<file path="src/rtl/uart_pkg.sv">
// Shared definitions for the UART core (transmitter and receiver).
// Holds the FSM state encoding, parity modes, frame width and the parity helper.
package uart_pkg;

    localparam int DATA_BITS = 8;

    localparam int PAR_NONE = 0;
    localparam int PAR_EVEN = 1;
    localparam int PAR_ODD  = 2;

    typedef enum logic [2:0] {
        ST_IDLE   = 3'd0,
        ST_START  = 3'd1,
        ST_DATA   = 3'd2,
        ST_PARITY = 3'd3,
        ST_STOP   = 3'd4
    } uart_state_t;

    // Even parity is the plain XOR of the data bits; odd parity inverts it.
    function automatic logic parity_bit(input logic [DATA_BITS-1:0] data, input int mode);
        return (^data) ^ (mode == PAR_ODD);
    endfunction

endpackage

</file>
<file path="src/rtl/uart_tx.sv">
// 8-bit UART transmitter: valid/ready input with one-byte holding register,
// LSB-first framing with optional parity and 1 or 2 stop bits, timed by an external 1x baud strobe.
module uart_tx
    import uart_pkg::*;
#(
    parameter int PARITY    = PAR_NONE,
    parameter int STOP_BITS = 1
) (
    input  logic       i_clk,
    input  logic       i_rst,
    input  logic [7:0] i_data,
    input  logic       i_valid,
    output logic       o_ready,
    input  logic       i_txpulse,
    output logic       o_txd,
    output logic       o_txsync,
    output logic       o_busy
);

    localparam logic [2:0] LAST_BIT   = 3'(DATA_BITS - 1);
    localparam logic       EXTRA_STOP = (STOP_BITS == 2);

    uart_state_t state_reg, state_next;
    logic [7:0]  sh_reg, sh_next;
    logic [2:0]  bit_cnt_reg, bit_cnt_next;
    logic        stop_cnt_reg, stop_cnt_next;
    logic        par_reg, par_next;
    logic [7:0]  hold_data_reg, hold_data_next;
    logic        hold_valid_reg, hold_valid_next;
    logic        txd_reg, txd_next;
    logic        txsync_reg, txsync_next;
    logic        ready_reg;
    logic        load;

    always_ff @(posedge i_clk) begin
        if (i_rst) begin
            state_reg      <= ST_IDLE;
            sh_reg         <= '0;
            bit_cnt_reg    <= '0;
            stop_cnt_reg   <= 1'b0;
            par_reg        <= 1'b0;
            hold_data_reg  <= '0;
            hold_valid_reg <= 1'b0;
            txd_reg        <= 1'b1;
            txsync_reg     <= 1'b0;
            ready_reg      <= 1'b1;
        end else begin
            state_reg      <= state_next;
            sh_reg         <= sh_next;
            bit_cnt_reg    <= bit_cnt_next;
            stop_cnt_reg   <= stop_cnt_next;
            par_reg        <= par_next;
            hold_data_reg  <= hold_data_next;
            hold_valid_reg <= hold_valid_next;
            txd_reg        <= txd_next;
            txsync_reg     <= txsync_next;
            ready_reg      <= !hold_valid_next;
        end
    end

    always_comb begin
        state_next      = state_reg;
        sh_next         = sh_reg;
        bit_cnt_next    = bit_cnt_reg;
        stop_cnt_next   = stop_cnt_reg;
        par_next        = par_reg;
        hold_data_next  = hold_data_reg;
        hold_valid_next = hold_valid_reg;
        txd_next        = txd_reg;
        txsync_next     = 1'b0;
        load            = 1'b0;

        // ready_reg mirrors !hold_valid_reg, so an accept never collides with a load.
        if (i_valid && ready_reg) begin
            hold_valid_next = 1'b1;
            hold_data_next  = i_data;
        end

        case (state_reg)
            ST_IDLE: begin
                txd_next = 1'b1;
                if (hold_valid_reg) begin
                    load        = 1'b1;
                    txsync_next = 1'b1;
                end
            end
            ST_START: begin
                if (i_txpulse) begin
                    txd_next     = sh_reg[0];
                    bit_cnt_next = '0;
                    state_next   = ST_DATA;
                end
            end
            ST_DATA: begin
                if (i_txpulse) begin
                    if (bit_cnt_reg == LAST_BIT) begin
                        stop_cnt_next = EXTRA_STOP;
                        if (PARITY != PAR_NONE) begin
                            txd_next   = par_reg;
                            state_next = ST_PARITY;
                        end else begin
                            txd_next   = 1'b1;
                            state_next = ST_STOP;
                        end
                    end else begin
                        sh_next      = sh_reg >> 1;
                        txd_next     = sh_reg[1];
                        bit_cnt_next = bit_cnt_reg + 3'd1;
                    end
                end
            end
            ST_PARITY: begin
                if (i_txpulse) begin
                    txd_next   = 1'b1;
                    state_next = ST_STOP;
                end
            end
            ST_STOP: begin
                if (i_txpulse) begin
                    if (stop_cnt_reg) begin
                        stop_cnt_next = 1'b0;
                    end else if (hold_valid_reg) begin
                        // Back-to-back: baud generator is already aligned, no resync.
                        load = 1'b1;
                    end else begin
                        txd_next   = 1'b1;
                        state_next = ST_IDLE;
                    end
                end
            end
            default: begin
                txd_next   = 1'b1;
                state_next = ST_IDLE;
            end
        endcase

        if (load) begin
            sh_next         = hold_data_reg;
            par_next        = parity_bit(hold_data_reg, PARITY);
            hold_valid_next = 1'b0;
            txd_next        = 1'b0;
            state_next      = ST_START;
        end
    end

    assign o_ready  = ready_reg;
    assign o_txd    = txd_reg;
    assign o_txsync = txsync_reg;
    assign o_busy   = (state_reg != ST_IDLE);

endmodule

</file>
<file path="config.mk">
export PLATFORM = asap7
export DESIGN_NAME = uart_tx
export DESIGN_NICKNAME = d
export VERILOG_FILES = /design/src/rtl/uart_pkg.sv /design/src/rtl/uart_tx.sv
export SDC_FILE = /design/constraint.sdc
export NUM_CORES = 1
export LEC_CHECK = 0
export ABC_CLOCK_PERIOD_IN_PS = 380
export BUFFER_PORTS_ARGS = -buffer_cell BUFx2_ASAP7_75t_R
export CAP_MARGIN = 40
export CORE_ASPECT_RATIO = 0.9
export CORE_MARGIN = 1
export CORE_UTILIZATION = 62
export CORNER = BC
export CTS_CLUSTER_SIZE = 28
export DETAILED_ROUTE_END_ITERATION = 8
export MAX_ROUTING_LAYER = M5
export PLACE_DENSITY = 0.85
export SLEW_MARGIN = 20
export SYNTH_ARGS = -nofsm -noshare
export SYNTH_HDL_FRONTEND = slang
export SYNTH_SLANG_ARGS = --single-unit
</file>
<file path="constraint.sdc">
# times in ps, capacitances in fF
create_clock -name i_clk -period 380 [get_ports i_clk]
set_clock_uncertainty 5 [all_clocks]
set_input_delay 57 -clock i_clk [delete_from_list [all_inputs] [get_ports i_clk]]
set_output_delay 57 -clock i_clk [all_outputs]
set_load 5 [all_outputs]
</file>
<file path="asap7_excerpts/config.mk">
# Excerpt of asap7/config.mk
# The design's config.mk overrides what is set with ?=.
export DONT_USE_CELLS          = *x1p*_ASAP7* *xp*_ASAP7*
export DONT_USE_CELLS          += SDF* ICG*
export IO_PLACER_H             ?= M4
export IO_PLACER_V             ?= M5
export PLACE_DENSITY ?= 0.60
export MIN_ROUTING_LAYER       ?= M2
export MIN_CLK_ROUTING_LAYER   ?= M4
export MAX_ROUTING_LAYER       ?= M7
</file>
<file path="asap7_excerpts/tech.lef">
# Excerpt of asap7/lef/asap7_tech_1x_201209.lef
LAYER M1
  TYPE ROUTING ;
  DIRECTION VERTICAL ;
  PITCH 0.036 ;
  WIDTH 0.018 ;
END M1
LAYER M2
  TYPE ROUTING ;
  DIRECTION HORIZONTAL ;
  WIDTH 0.018 ;
  PITCH 0.045 0.036 ;
END M2
LAYER M3
  TYPE ROUTING ;
  DIRECTION VERTICAL ;
  PITCH 0.036 ;
  WIDTH 0.018 ;
END M3
LAYER M4
  TYPE ROUTING ;
  DIRECTION HORIZONTAL ;
  PITCH 0.048 ;
  WIDTH 0.024 ;
END M4
LAYER M5
  TYPE ROUTING ;
  DIRECTION VERTICAL ;
  PITCH 0.048 ;
  WIDTH 0.024 ;
END M5
LAYER M6
  TYPE ROUTING ;
  DIRECTION HORIZONTAL ;
  PITCH 0.064 ;
  WIDTH 0.032 ;
END M6
LAYER M7
  TYPE ROUTING ;
  DIRECTION VERTICAL ;
  PITCH 0.064 ;
  WIDTH 0.032 ;
  TYPE ROUTING ;
  DIRECTION VERTICAL ;
END M7
# Excerpt of asap7/lef/asap7sc7p5t_28_R_1x_220121a.lef
SITE asap7sc7p5t
  CLASS CORE ;
  SIZE 0.054 BY 0.270 ;
END asap7sc7p5t
</file>
<file path="asap7_excerpts/setRC.tcl">
# Excerpt of asap7/setRC.tcl
# Resistance in kohm and capacitance in fF, per um of wire. Final timing uses extracted values instead.
set_layer_rc -layer M2 -resistance 4.62311E-02 -capacitance 1.84542E-01
set_layer_rc -layer M3 -resistance 3.63251E-02 -capacitance 1.53955E-01
set_layer_rc -layer M4 -resistance 2.03083E-02 -capacitance 1.89434E-01
set_layer_rc -layer M5 -resistance 1.93005E-02 -capacitance 1.71593E-01
set_layer_rc -layer M6 -resistance 1.18619E-02 -capacitance 1.76146E-01
set_layer_rc -layer M7 -resistance 1.25311E-02 -capacitance 1.47030E-01
set_wire_rc -signal -resistance 3.23151E-02 -capacitance 1.73323E-01
set_wire_rc -clock -resistance 5.13971E-02 -capacitance 1.44549E-01
</file>
<file path="asap7_excerpts/cells.lib">
/* Parts of the Liberty data used for synthesis and timing (excerpt, values as in the source).
   Cells: for some kinds of gate, the type with the most total area after synthesis (run 1). Some
   cells of the worst setup path after layout (run 1) are included. Delay tables are given for some
   arcs of that path, cut to the rows and columns near its slews and loads. Units and nominal
   conditions, the same in each file, are given once. Other cells, attributes and tables are
   omitted. */
/* asap7/lib/NLDM/asap7sc7p5t_INVBUF_RVT_FF_nldm_220122.lib.gz */
library (asap7sc7p5t_INVBUF_RVT_FF_nldm_211120) {
  delay_model : table_lookup;
  capacitive_load_unit (1,ff);
  leakage_power_unit : "1pW";
  time_unit : "1ps";
  voltage_unit : "1V";
  nom_temperature : 0;
  nom_voltage : 0.77;
  operating_conditions (PVT_0P77V_0C) {
    process : 1;
    temperature : 0;
    voltage : 0.77;
  }
  lu_table_template (delay_template_7x7_x1) {
    variable_1 : input_net_transition;
    variable_2 : total_output_net_capacitance;
  }
  cell (BUFx2_ASAP7_75t_R) {
    area : 0.0729;
    pin (Y) {
      direction : output;
      function : "A";
      timing () {
        related_pin : "A";
        timing_sense : positive_unate;
        timing_type : combinational;
        cell_fall (delay_template_7x7_x1) {
          index_1 ("5, 10");
          index_2 ("1.44, 2.88, 5.76");
          values ( \
            "13.3951, 15.6055, 19.421", \
            "15.033, 17.2451, 21.0313" \
          );
        }
      }
    }
    pin (A) {
      direction : input;
      capacitance : 0.577042;
    }
  }
  cell (INVx1_ASAP7_75t_R) {
    area : 0.04374;
    pin (Y) {
      direction : output;
      function : "!A";
      timing () {
        related_pin : "A";
        timing_sense : negative_unate;
        timing_type : combinational;
        cell_fall (delay_template_7x7_x1) {
          index_1 ("5, 10, 20, 40");
          index_2 ("0.72, 1.44, 2.88");
          values ( \
            "4.69356, 6.37879, 9.72935", \
            "5.91043, 7.93671, 11.3697", \
            "7.4414, 10.1602, 14.3589", \
            "9.35102, 13.0167, 18.6943" \
          );
        }
      }
    }
    pin (A) {
      direction : input;
      capacitance : 0.683716;
    }
  }
}
/* asap7/lib/NLDM/asap7sc7p5t_OA_RVT_FF_nldm_211120.lib.gz */
library (asap7sc7p5t_OA_RVT_FF_nldm_211120) {
  cell (OAI21x1_ASAP7_75t_R) {
    area : 0.11664;
    leakage_power () {
      value : 91.5746;
    }
    pin (Y) {
      direction : output;
      function : "(!A1 * !A2) + (!B)";
    }
    pin (A1) {
      direction : input;
      capacitance : 1.23921;
    }
    pin (A2) {
      direction : input;
      capacitance : 1.07892;
    }
    pin (B) {
      direction : input;
      capacitance : 1.37889;
    }
  }
}
/* asap7/lib/NLDM/asap7sc7p5t_SIMPLE_RVT_FF_nldm_211120.lib.gz */
library (asap7sc7p5t_SIMPLE_RVT_FF_nldm_250407) {
  lu_table_template (delay_template_7x7) {
    variable_1 : input_net_transition;
    variable_2 : total_output_net_capacitance;
  }
  cell (AND3x1_ASAP7_75t_R) {
    area : 0.08748;
    pin (Y) {
      direction : output;
      function : "(A * B * C)";
      timing () {
        related_pin : "C";
        timing_sense : positive_unate;
        timing_type : combinational;
        cell_rise (delay_template_7x7) {
          index_1 ("80, 160");
          index_2 ("0.72, 1.44");
          values ( \
            "23.4045, 26.1564", \
            "27.0181, 29.9648" \
          );
        }
      }
    }
    pin (A) {
      direction : input;
      capacitance : 0.653322;
    }
    pin (B) {
      direction : input;
      capacitance : 0.612447;
    }
    pin (C) {
      direction : input;
      capacitance : 0.645417;
    }
  }
  cell (NAND2x1_ASAP7_75t_R) {
    area : 0.08748;
    cell_leakage_power : 73.0228;
    leakage_power () {
      value : 73.0228;
    }
    pin (Y) {
      direction : output;
      function : "(!A) + (!B)";
    }
    pin (A) {
      direction : input;
      capacitance : 1.07898;
    }
    pin (B) {
      direction : input;
      capacitance : 1.08055;
    }
  }
}
/* asap7/lib/NLDM/asap7sc7p5t_SEQ_RVT_FF_nldm_220123.lib */
library (asap7sc7p5t_SEQ_RVT_FF_nldm_220123) {
  lu_table_template (delay_template_7x7) {
    variable_1 : input_net_transition;
    variable_2 : total_output_net_capacitance;
  }
  cell (DFFHQNx1_ASAP7_75t_R) {
    area : 0.2916;
    leakage_power () {
      value : 150.698;
    }
    pin (QN) {
      direction : output;
      function : "IQN";
      timing () {
        related_pin : "CLK";
        timing_sense : non_unate;
        timing_type : rising_edge;
        cell_rise (delay_template_7x7) {
          index_1 ("20, 40");
          index_2 ("11.52, 23.04");
          values ( \
            "71.7458, 102.15", \
            "75.4545, 105.863" \
          );
        }
      }
    }
    pin (CLK) {
      direction : input;
      capacitance : 0.52201;
    }
    pin (D) {
      direction : input;
      capacitance : 0.62135;
    }
    ff (IQN,IQNN) {
      clocked_on : "CLK";
      next_state : "!D";
    }
  }
}
</file>
## Cells and area after synthesis (run 1), for the excerpt's cell types

Instances and area:

| library cell | number | total area (sq um) |
|---|---|---|
| DFFHQNx1 | 26 | 7.582 |
| OAI21x1 | 10 | 1.166 |
| NAND2x1 | 11 | 0.962 |
| INVx1 | 11 | 0.481 |
| AND3x1 | 3 | 0.262 |
| BUFx2 | 3 | 0.219 |
| types not in the excerpt (25) | 74 | 8.617 |
| all cells | 138 | 19.289 |

## Worst setup path after layout (run 1), arc by arc

Loads are pin plus wire capacitance. Wire resistance can move a delay away from a plain table lookup.

| launch | value |
|---|---|
| path kind | register -> output |
| clock arrival at the launching flip-flop | 37.0 ps |

Arc by arc:

| library cell | arc | transitions | input wire delay (ps) | input slew (ps) | output load (fF) | cell delay (ps) |
|---|---|---|---|---|---|---|
| DFFHQNx1 | CLK->QN | rise->rise | 0.0 | 35.1 | 15.58 | 84.0 |
| AND3x1 | C->Y | rise->rise | 3.2 | 103.2 | 0.81 | 24.8 |
| INVx1 | A->Y | rise->fall | 0.1 | 10.9 | 0.61 | 5.7 |
| BUFx2 | A->Y | fall->fall | 0.0 | 6.1 | 5.21 | 18.8 |

| at the end point | value |
|---|---|
| arrival time | 174.0 ps |
| required time | 318.0 ps |
| path slack | 144.0 ps |

==> results of run 1 <==
layout make-up:
cell class                 count  area [um^2]  share of cell area
tap                           38        1.108             0.05386
clock inverter                 1      0.07290            0.003544
inverter                      12       0.5686             0.02764
multi-input combinational     90        9.929              0.4826
clock buffer                   3       0.2187             0.01063
timing repair buffer          15        1.094             0.05315
sequential                    26        7.582              0.3685
path summary, 6_finish.rpt:
check | depth (start not counted) | startpoint | to | slack [ps]
hold reg to reg | 2 | hold_data_reg[6] | sh_reg[6] | 41
hold / removal | 2 | i_rst | bit_cnt_reg[2] | 30
setup reg to reg | 4 | state_reg[1] | o_ready | 166
setup / recovery | 3 | state_reg[1] | o_busy | 144
stage by stage:
stage                     setup WS (ps)  instances  utilization
after floorplan                   203.5        138            -
after global placement            173.4        181       0.6779
after detailed placement          169.7        181       0.6779
after CTS                         145.5        185       0.6876
after global routing              137.9        185       0.6876
final                             144.0        185       0.6876
layout by cell type (no fill, tap or decap), drive strengths merged:
cell,netlist,layout
OA21,10,10
AND5,3,3
DFFHQN,26,26
OR5,7,7
OA211,9,9
AO221,2,2
XNOR2,1,1
AO21,3,3
NAND2,13,13
AND3,3,3
AND4,3,3
AOI21,3,3
NOR3,1,1
OR2,3,3
AOI211,2,2
OA22,1,1
OAI21,10,10
NOR2,4,4
INV,12,13
BUF,10,18
OR3,12,12
cells in the mapped netlist, types with 3 or more instances:
cell,number,area (um^2)
NOR2x1,4,0.3499
OR5x1,7,0.8165
OR3x1,9,0.7873
AOI21x1,3,0.3499
DFFHQNx1,26,7.582
INVx1,11,0.4811
OAI21x1,10,1.166
AND3x1,3,0.2624
BUFx6f,5,0.7290
AO21x1,3,0.2624
NAND2x1,11,0.9623
OA21x2,10,1.021
BUFx2,3,0.2187
OA211x2,9,1.050
critical path, cell delays in order (launching register included):
cell	delay, ps
DFFHQNx1	84
AND3x1	25
INVx1	6
BUFx2	19
layer usage:
layer	routed length, um	vias to the layer above
M1	-	517
M2	126	675
M3	141	62
M4	19	10
M5	6	0
M6	0	0
M7	0	-
cells by family (layout without fill, tap and decap cells):
logic type | count (synthesis) | count (layout)
AND/OR/NAND/NOR | 49 | 49
XOR/XNOR | 1 | 1
AO/OA/AOI/OAI | 40 | 40
flip-flops | 26 | 26
buffers and inverters | 22 | 31
where the power goes:
part | switching [mW] | internal, mW
registers | 0.00742 | 0.113
logic | 0.0230 | 0.0188
clock network | 0.0324 | 0.0124
==> impl_results.md, run 1 <==
- Post-CTS sizing: 0
- WS Path Type: register to output port
- Worst-Skew Late Latency: around 39 ps
- CTS tree: done
- Slew @ Worst Pin: around 110 ps
- Overall routed net length: between 200 and 300 um
- Leak Pwr: around 12 nW
- Crit end category: output port
- # port buffers: 15
- Cell area after layout: just over 20 um^2
- # rows: 19
- Crit path time final: 236.0 ps
- Crit start category: register
- CTS Hold Bufs: 0
- DRC violations left: 0
- Final setup viols: 0
- Post-synth ARST share: 0
- Drt via density: ~7
- H-tree depth: 1
- Global-route wire length before repair: 499 um
- Tot Pwr: between 0.2 and 0.25 mW
- Relative slew margins: 0.6524
- Crit path arrival time: about 170 ps
- Setup TNS: 0 ps
- Status: completed
- Die W: between 7 and 8 um
- Via count: 1264
- Detail Placement HPWL: between 200 and 250 um
- XOR/XNOR Fraction of Synth Area: 0.008314
- # Post-CTS Setup Buffers: 0
- Post-route ant nets: 0
- Starting Density: 0.6447
- Die Height: approximately 7.3 um
- Max Freq: 4237 MHz
- Vias in the first global route: about 1200
- Grt M4 use: 0.02174
- #FFs+latches synth: 26
- Synth-to-layout area growth: 6.654%
- Maxcap violations: 0
- Largest net degree at the start of global routing: 19
- Largest family of logic cells by synthesized area: simple AND/OR/NAND/NOR gates
- VDD IR max: about 0.0060 V
- Syn_nets: 150
- First drt pass iteration count: 2
- Yosys cell types: 31
- Core area: 29.92 um^2
- CTS buffer count: 3
- Gr ovfl total: 0
- Clock Path Buffers: 2
- # diodes: 0
- Clk root buf: BUFx2
- Final hold vios: 0
- Clock transition at path regs: 36 ps
- Placed cell area: around 20 um^2
- Worst hold slack: roughly 30 ps
- Top_reg_cell synth: DFFHQNx1
- GPL Wtd Cong: slightly above 0.5
- Initial DRC Count: 21
- Adder-Cell Fraction of Synth Area: 0
- M2 usage: 0.1593
- Pwr Density: 10070 mW/mm^2
- Post-synthesis compound-gate area fraction: 0.2404
- Share of layout cells above drive strength 1: 0.3469
- Critical Path RT: 318 ps
- Mapped Cells: 138
- Final-report max-slew violation count: 0
- # fillers: around 160
- CP Max Fanout: 17
- Die footprint: 57.45 um^2
- Most used routing layer: M2
- I/O pin count: 16
- Total GRT Usage: 0.08879
- Clock Sink Count: 26
- Post-synthesis simple-gate area fraction: 0.2661
- Avg WL per Cell: 1.589 um
- Yosys warnings: 1
- Mapped cell area: about 19 um^2
- RSZ-0062 raised after global routing: false
- Hold Path Class: input port to register
- Crit share post-route: 0.6211
- Post-layout net count: 160
- M3 GRT Util: 0.1369
- Synthesized area per cell: roughly 0.14 um^2
- Seq/Total Area, Yosys: 0.3930
No activity file was read; power rests on OpenSTA's default activity.
==> inputs of run 2 (changes only) <==
--- a/config.mk
+++ b/config.mk
@@ -5,17 +5,17 @@
 export SDC_FILE = /design/constraint.sdc
 export NUM_CORES = 1
 export LEC_CHECK = 0
-export ABC_CLOCK_PERIOD_IN_PS = 380
+export ABC_CLOCK_PERIOD_IN_PS = 245
 export BUFFER_PORTS_ARGS = -buffer_cell BUFx2_ASAP7_75t_R
 export CAP_MARGIN = 40
 export CORE_ASPECT_RATIO = 0.9
 export CORE_MARGIN = 1
-export CORE_UTILIZATION = 62
+export CORE_UTILIZATION = 58
 export CORNER = BC
 export CTS_CLUSTER_SIZE = 28
 export DETAILED_ROUTE_END_ITERATION = 8
 export MAX_ROUTING_LAYER = M5
-export PLACE_DENSITY = 0.85
+export PLACE_DENSITY = 0.8
 export SLEW_MARGIN = 20
 export SYNTH_ARGS = -nofsm -noshare
 export SYNTH_HDL_FRONTEND = slang
==> constraint.sdc (replaced) <==
# times in ps, capacitances in fF
create_clock -name i_clk -period 245 [get_ports i_clk]
set_clock_uncertainty 5 [all_clocks]
set_input_delay 36.75 -clock i_clk [delete_from_list [all_inputs] [get_ports i_clk]]
set_output_delay 36.75 -clock i_clk [all_outputs]
set_load 5 [all_outputs]
==> run 2 against run 1 <==
Compared with the run above: clock power grew 57%; die area rose by 5.0%; power increased by 56%; global-route usage up 0.099 points; routed wire length is 8.5% higher; core utilization fell by 1.9 points; critical path type unchanged; largest cell class unchanged; highest routed layer unchanged.
==> impl_results.md, run 2 (synthesis results as in run 1) <==
- Setup TNS: 0 ps (unchanged)
- Crit path arrival time: 166 ps (-8 ps)
- Cells along the critical path: BUFx3, AND3x1, INVx1, BUFx2
- Starting Density: 0.6217 (-0.02302)
- Crit path time final: roughly 210 ps
- Post-route ant nets: 0 (unchanged)
- Max Freq: about 4800 MHz
- Pwr Density: 15570 mW/mm^2 (+55%)
- Relative slew margins: 0.6604 (+0.007966)
- Hold wc startpoint: i_rst
- First drt pass iteration count: 4 (+2)
- Reg2reg setup slack: 56 ps (-110 ps)
- Die Height: 7.470 um (+2.5%)
- WP depth: 4 (+1)
- DRC violations left: 0 (unchanged)
- Crit end category: output port
- Commonest non-fill, non-tap cells in the layout: DFFHQNx1 (26), BUFx2 (18), INVx1 (11), NAND2x1 (11)
- Reg-to-reg endpoint: o_ready
- Status: completed
- I/O pin count: 16 (unchanged)
- R2R depth: 4 (unchanged)
- Initial DRC Count: 59 (+180%)
- Final hold vios: 0 (unchanged)
- Die W: 8.078 um (+2.5%)
- Wire length on M3: 154 um (+9.2%)
- Overall routed net length: 319 um (+8.5%)
- Core Util, Final: 0.6687 (-0.01892)
- Post-layout net count: 162 (+1.3%)
- Critical Path RT: 203 ps (-115 ps)
- Total GRT Usage: 0.08978 (+0.0009863)
- # Post-CTS Setup Buffers: 0 (unchanged)
- GPL Wtd Cong: 0.5052 (about the same)
- Vias in the first global route: 1263 (+9.8%)
- Slew @ Worst Pin: 108.7 ps (-2.549 ps)
- # diodes: 0 (unchanged)
- Worst-Skew Late Latency: 38 ps (about the same)
- Leak Pwr: 12.66 nW (+2.4%)
- CTS tree: done
- Crit share post-route: 0.8463
- CP Max Fanout: 14 (-3)
- Die footprint: 60.34 um^2 (+5.0%)
- Hold Path Class: input port to register
- Clock transition at path regs: 33 ps (-3 ps)
- Worst hold slack: 10.12 ps (-19.59 ps)
- Largest net degree at the start of global routing: 19 (unchanged)
- CP Launch Point: state_reg[1]
- Clock Path Buffers: 2 (unchanged)
- Avg WL per Cell: 1.706 um (+7.3%)
- Clk root buf: BUFx2
- M2 WL: 136 um (+7.9%)
- CP peak stage delay: 54 ps (-30 ps)
- Synth-to-layout area growth: 7.560%
- Reg-to-reg startpoint: state_reg[0]
- WS Path Type: register to output port
- WP buf/inv: 3 (+1)
- # rows: 19 (unchanged)
- Crit-path slowest cell: DFFHQNx1
- Via count: 1295 (+2.5%)
- Crit start category: register
- Worst setup endpoint: o_busy
- Post-CTS sizing: 0 (unchanged)
- Global-route wire length before repair: 552 um (+11%)
- Drt via density: 6.925 (+1.4%)
- Final-report max-slew violation count: 0 (unchanged)
- Core area: 31.03 um^2 (+3.7%)
- H-tree depth: 1 (unchanged)
- Share of layout cells above drive strength 1: 0.3557 (+0.008766)
- VDD IR max: 0.003393 V (-44%)
- Detail Placement HPWL: 239.8 um (+8.7%)
- CTS buffer count: 3 (unchanged)
- # fillers: 167 (+7.7%)
- Commonest non-fill, non-tap cell in the layout: DFFHQNx1
- WL M4: 18 um (-5.3%)
- Final setup viols: 0 (unchanged)
- Gr ovfl total: 0 (unchanged)
- RSZ-0062 raised after global routing: false
- CTS Hold Bufs: 0 (unchanged)
- Maxcap violations: 0 (unchanged)
- Delay-heaviest family, CP: flip-flops
- # port buffers: 15 (unchanged)
- Clock Sink Count: 26 (unchanged)
-- run 2: cell types whose count changed in the layout (fill, tap and decap cells not counted), sizes merged --
cell  before  now
BUF       18   20
-- run 2: layer usage --
metal	vias up	global-route usage	share of wire
M2	697	0.1643	0.43
M7	-	-	0
M4	11	0.01557	0.056
M1	521	-	-
M5	0	0.02208	0.025
M6	0	-	0
M3	66	0.1326	0.48
-- run 2: layout make-up --
class	count	area, um^2	area share
repair buffers	17	1.268	0.06114
clock buffers	3	0.2187	0.01054
flip-flops and latches	26	7.582	0.3654
well taps	38	1.108	0.05341
clock inverters	1	0.07290	0.003514
inverters	12	0.5686	0.02741
multi-input cells	90	9.929	0.4786
-- run 2: how the worst min path moves through the flow --
| stage | cells past startpoint | to | slack, ps |
|---|---|---|---|
| after floorplan | 2 | sh_reg[0] | 38 |
| after global placement | 2 | sh_reg[6] | 40 |
| after detailed placement | 2 | sh_reg[6] | 41 |
| after CTS | 2 | sh_reg[7] | 10 |
| after global routing | 2 | hold_data_reg[2] | 9 |
| final | 2 | sh_reg[7] | 10 |
-- run 2: through the flow --
step                      power, mW  cell area (um^2)  setup slack (ps)  instances
after global routing         0.3309             20.75             33.05        187
after CTS                    0.3237             20.75             36.93        187
after global placement       0.2572             20.46             61.24        183
final                        0.3229             20.75             37.66        187
after floorplan              0.2521             19.29             77.88        138
after detailed placement     0.2586             20.46             56.76        183
-- run 2: worst reg2reg max path: cells and delay by family (launching register included) --
family / cells / stage delay (ps)
AND/OR/NAND/NOR: 3 / 92
flip-flops: 1 / 66
AO/OA/AOI/OAI: 1 / 18
-- run 2: report_power, final --
part	switching, mW	total [mW]	internal, mW
combinational	0.0377	0.0671	0.0293
clock	0.0512	0.0705	0.0193
sequential	0.00992	0.185	0.175
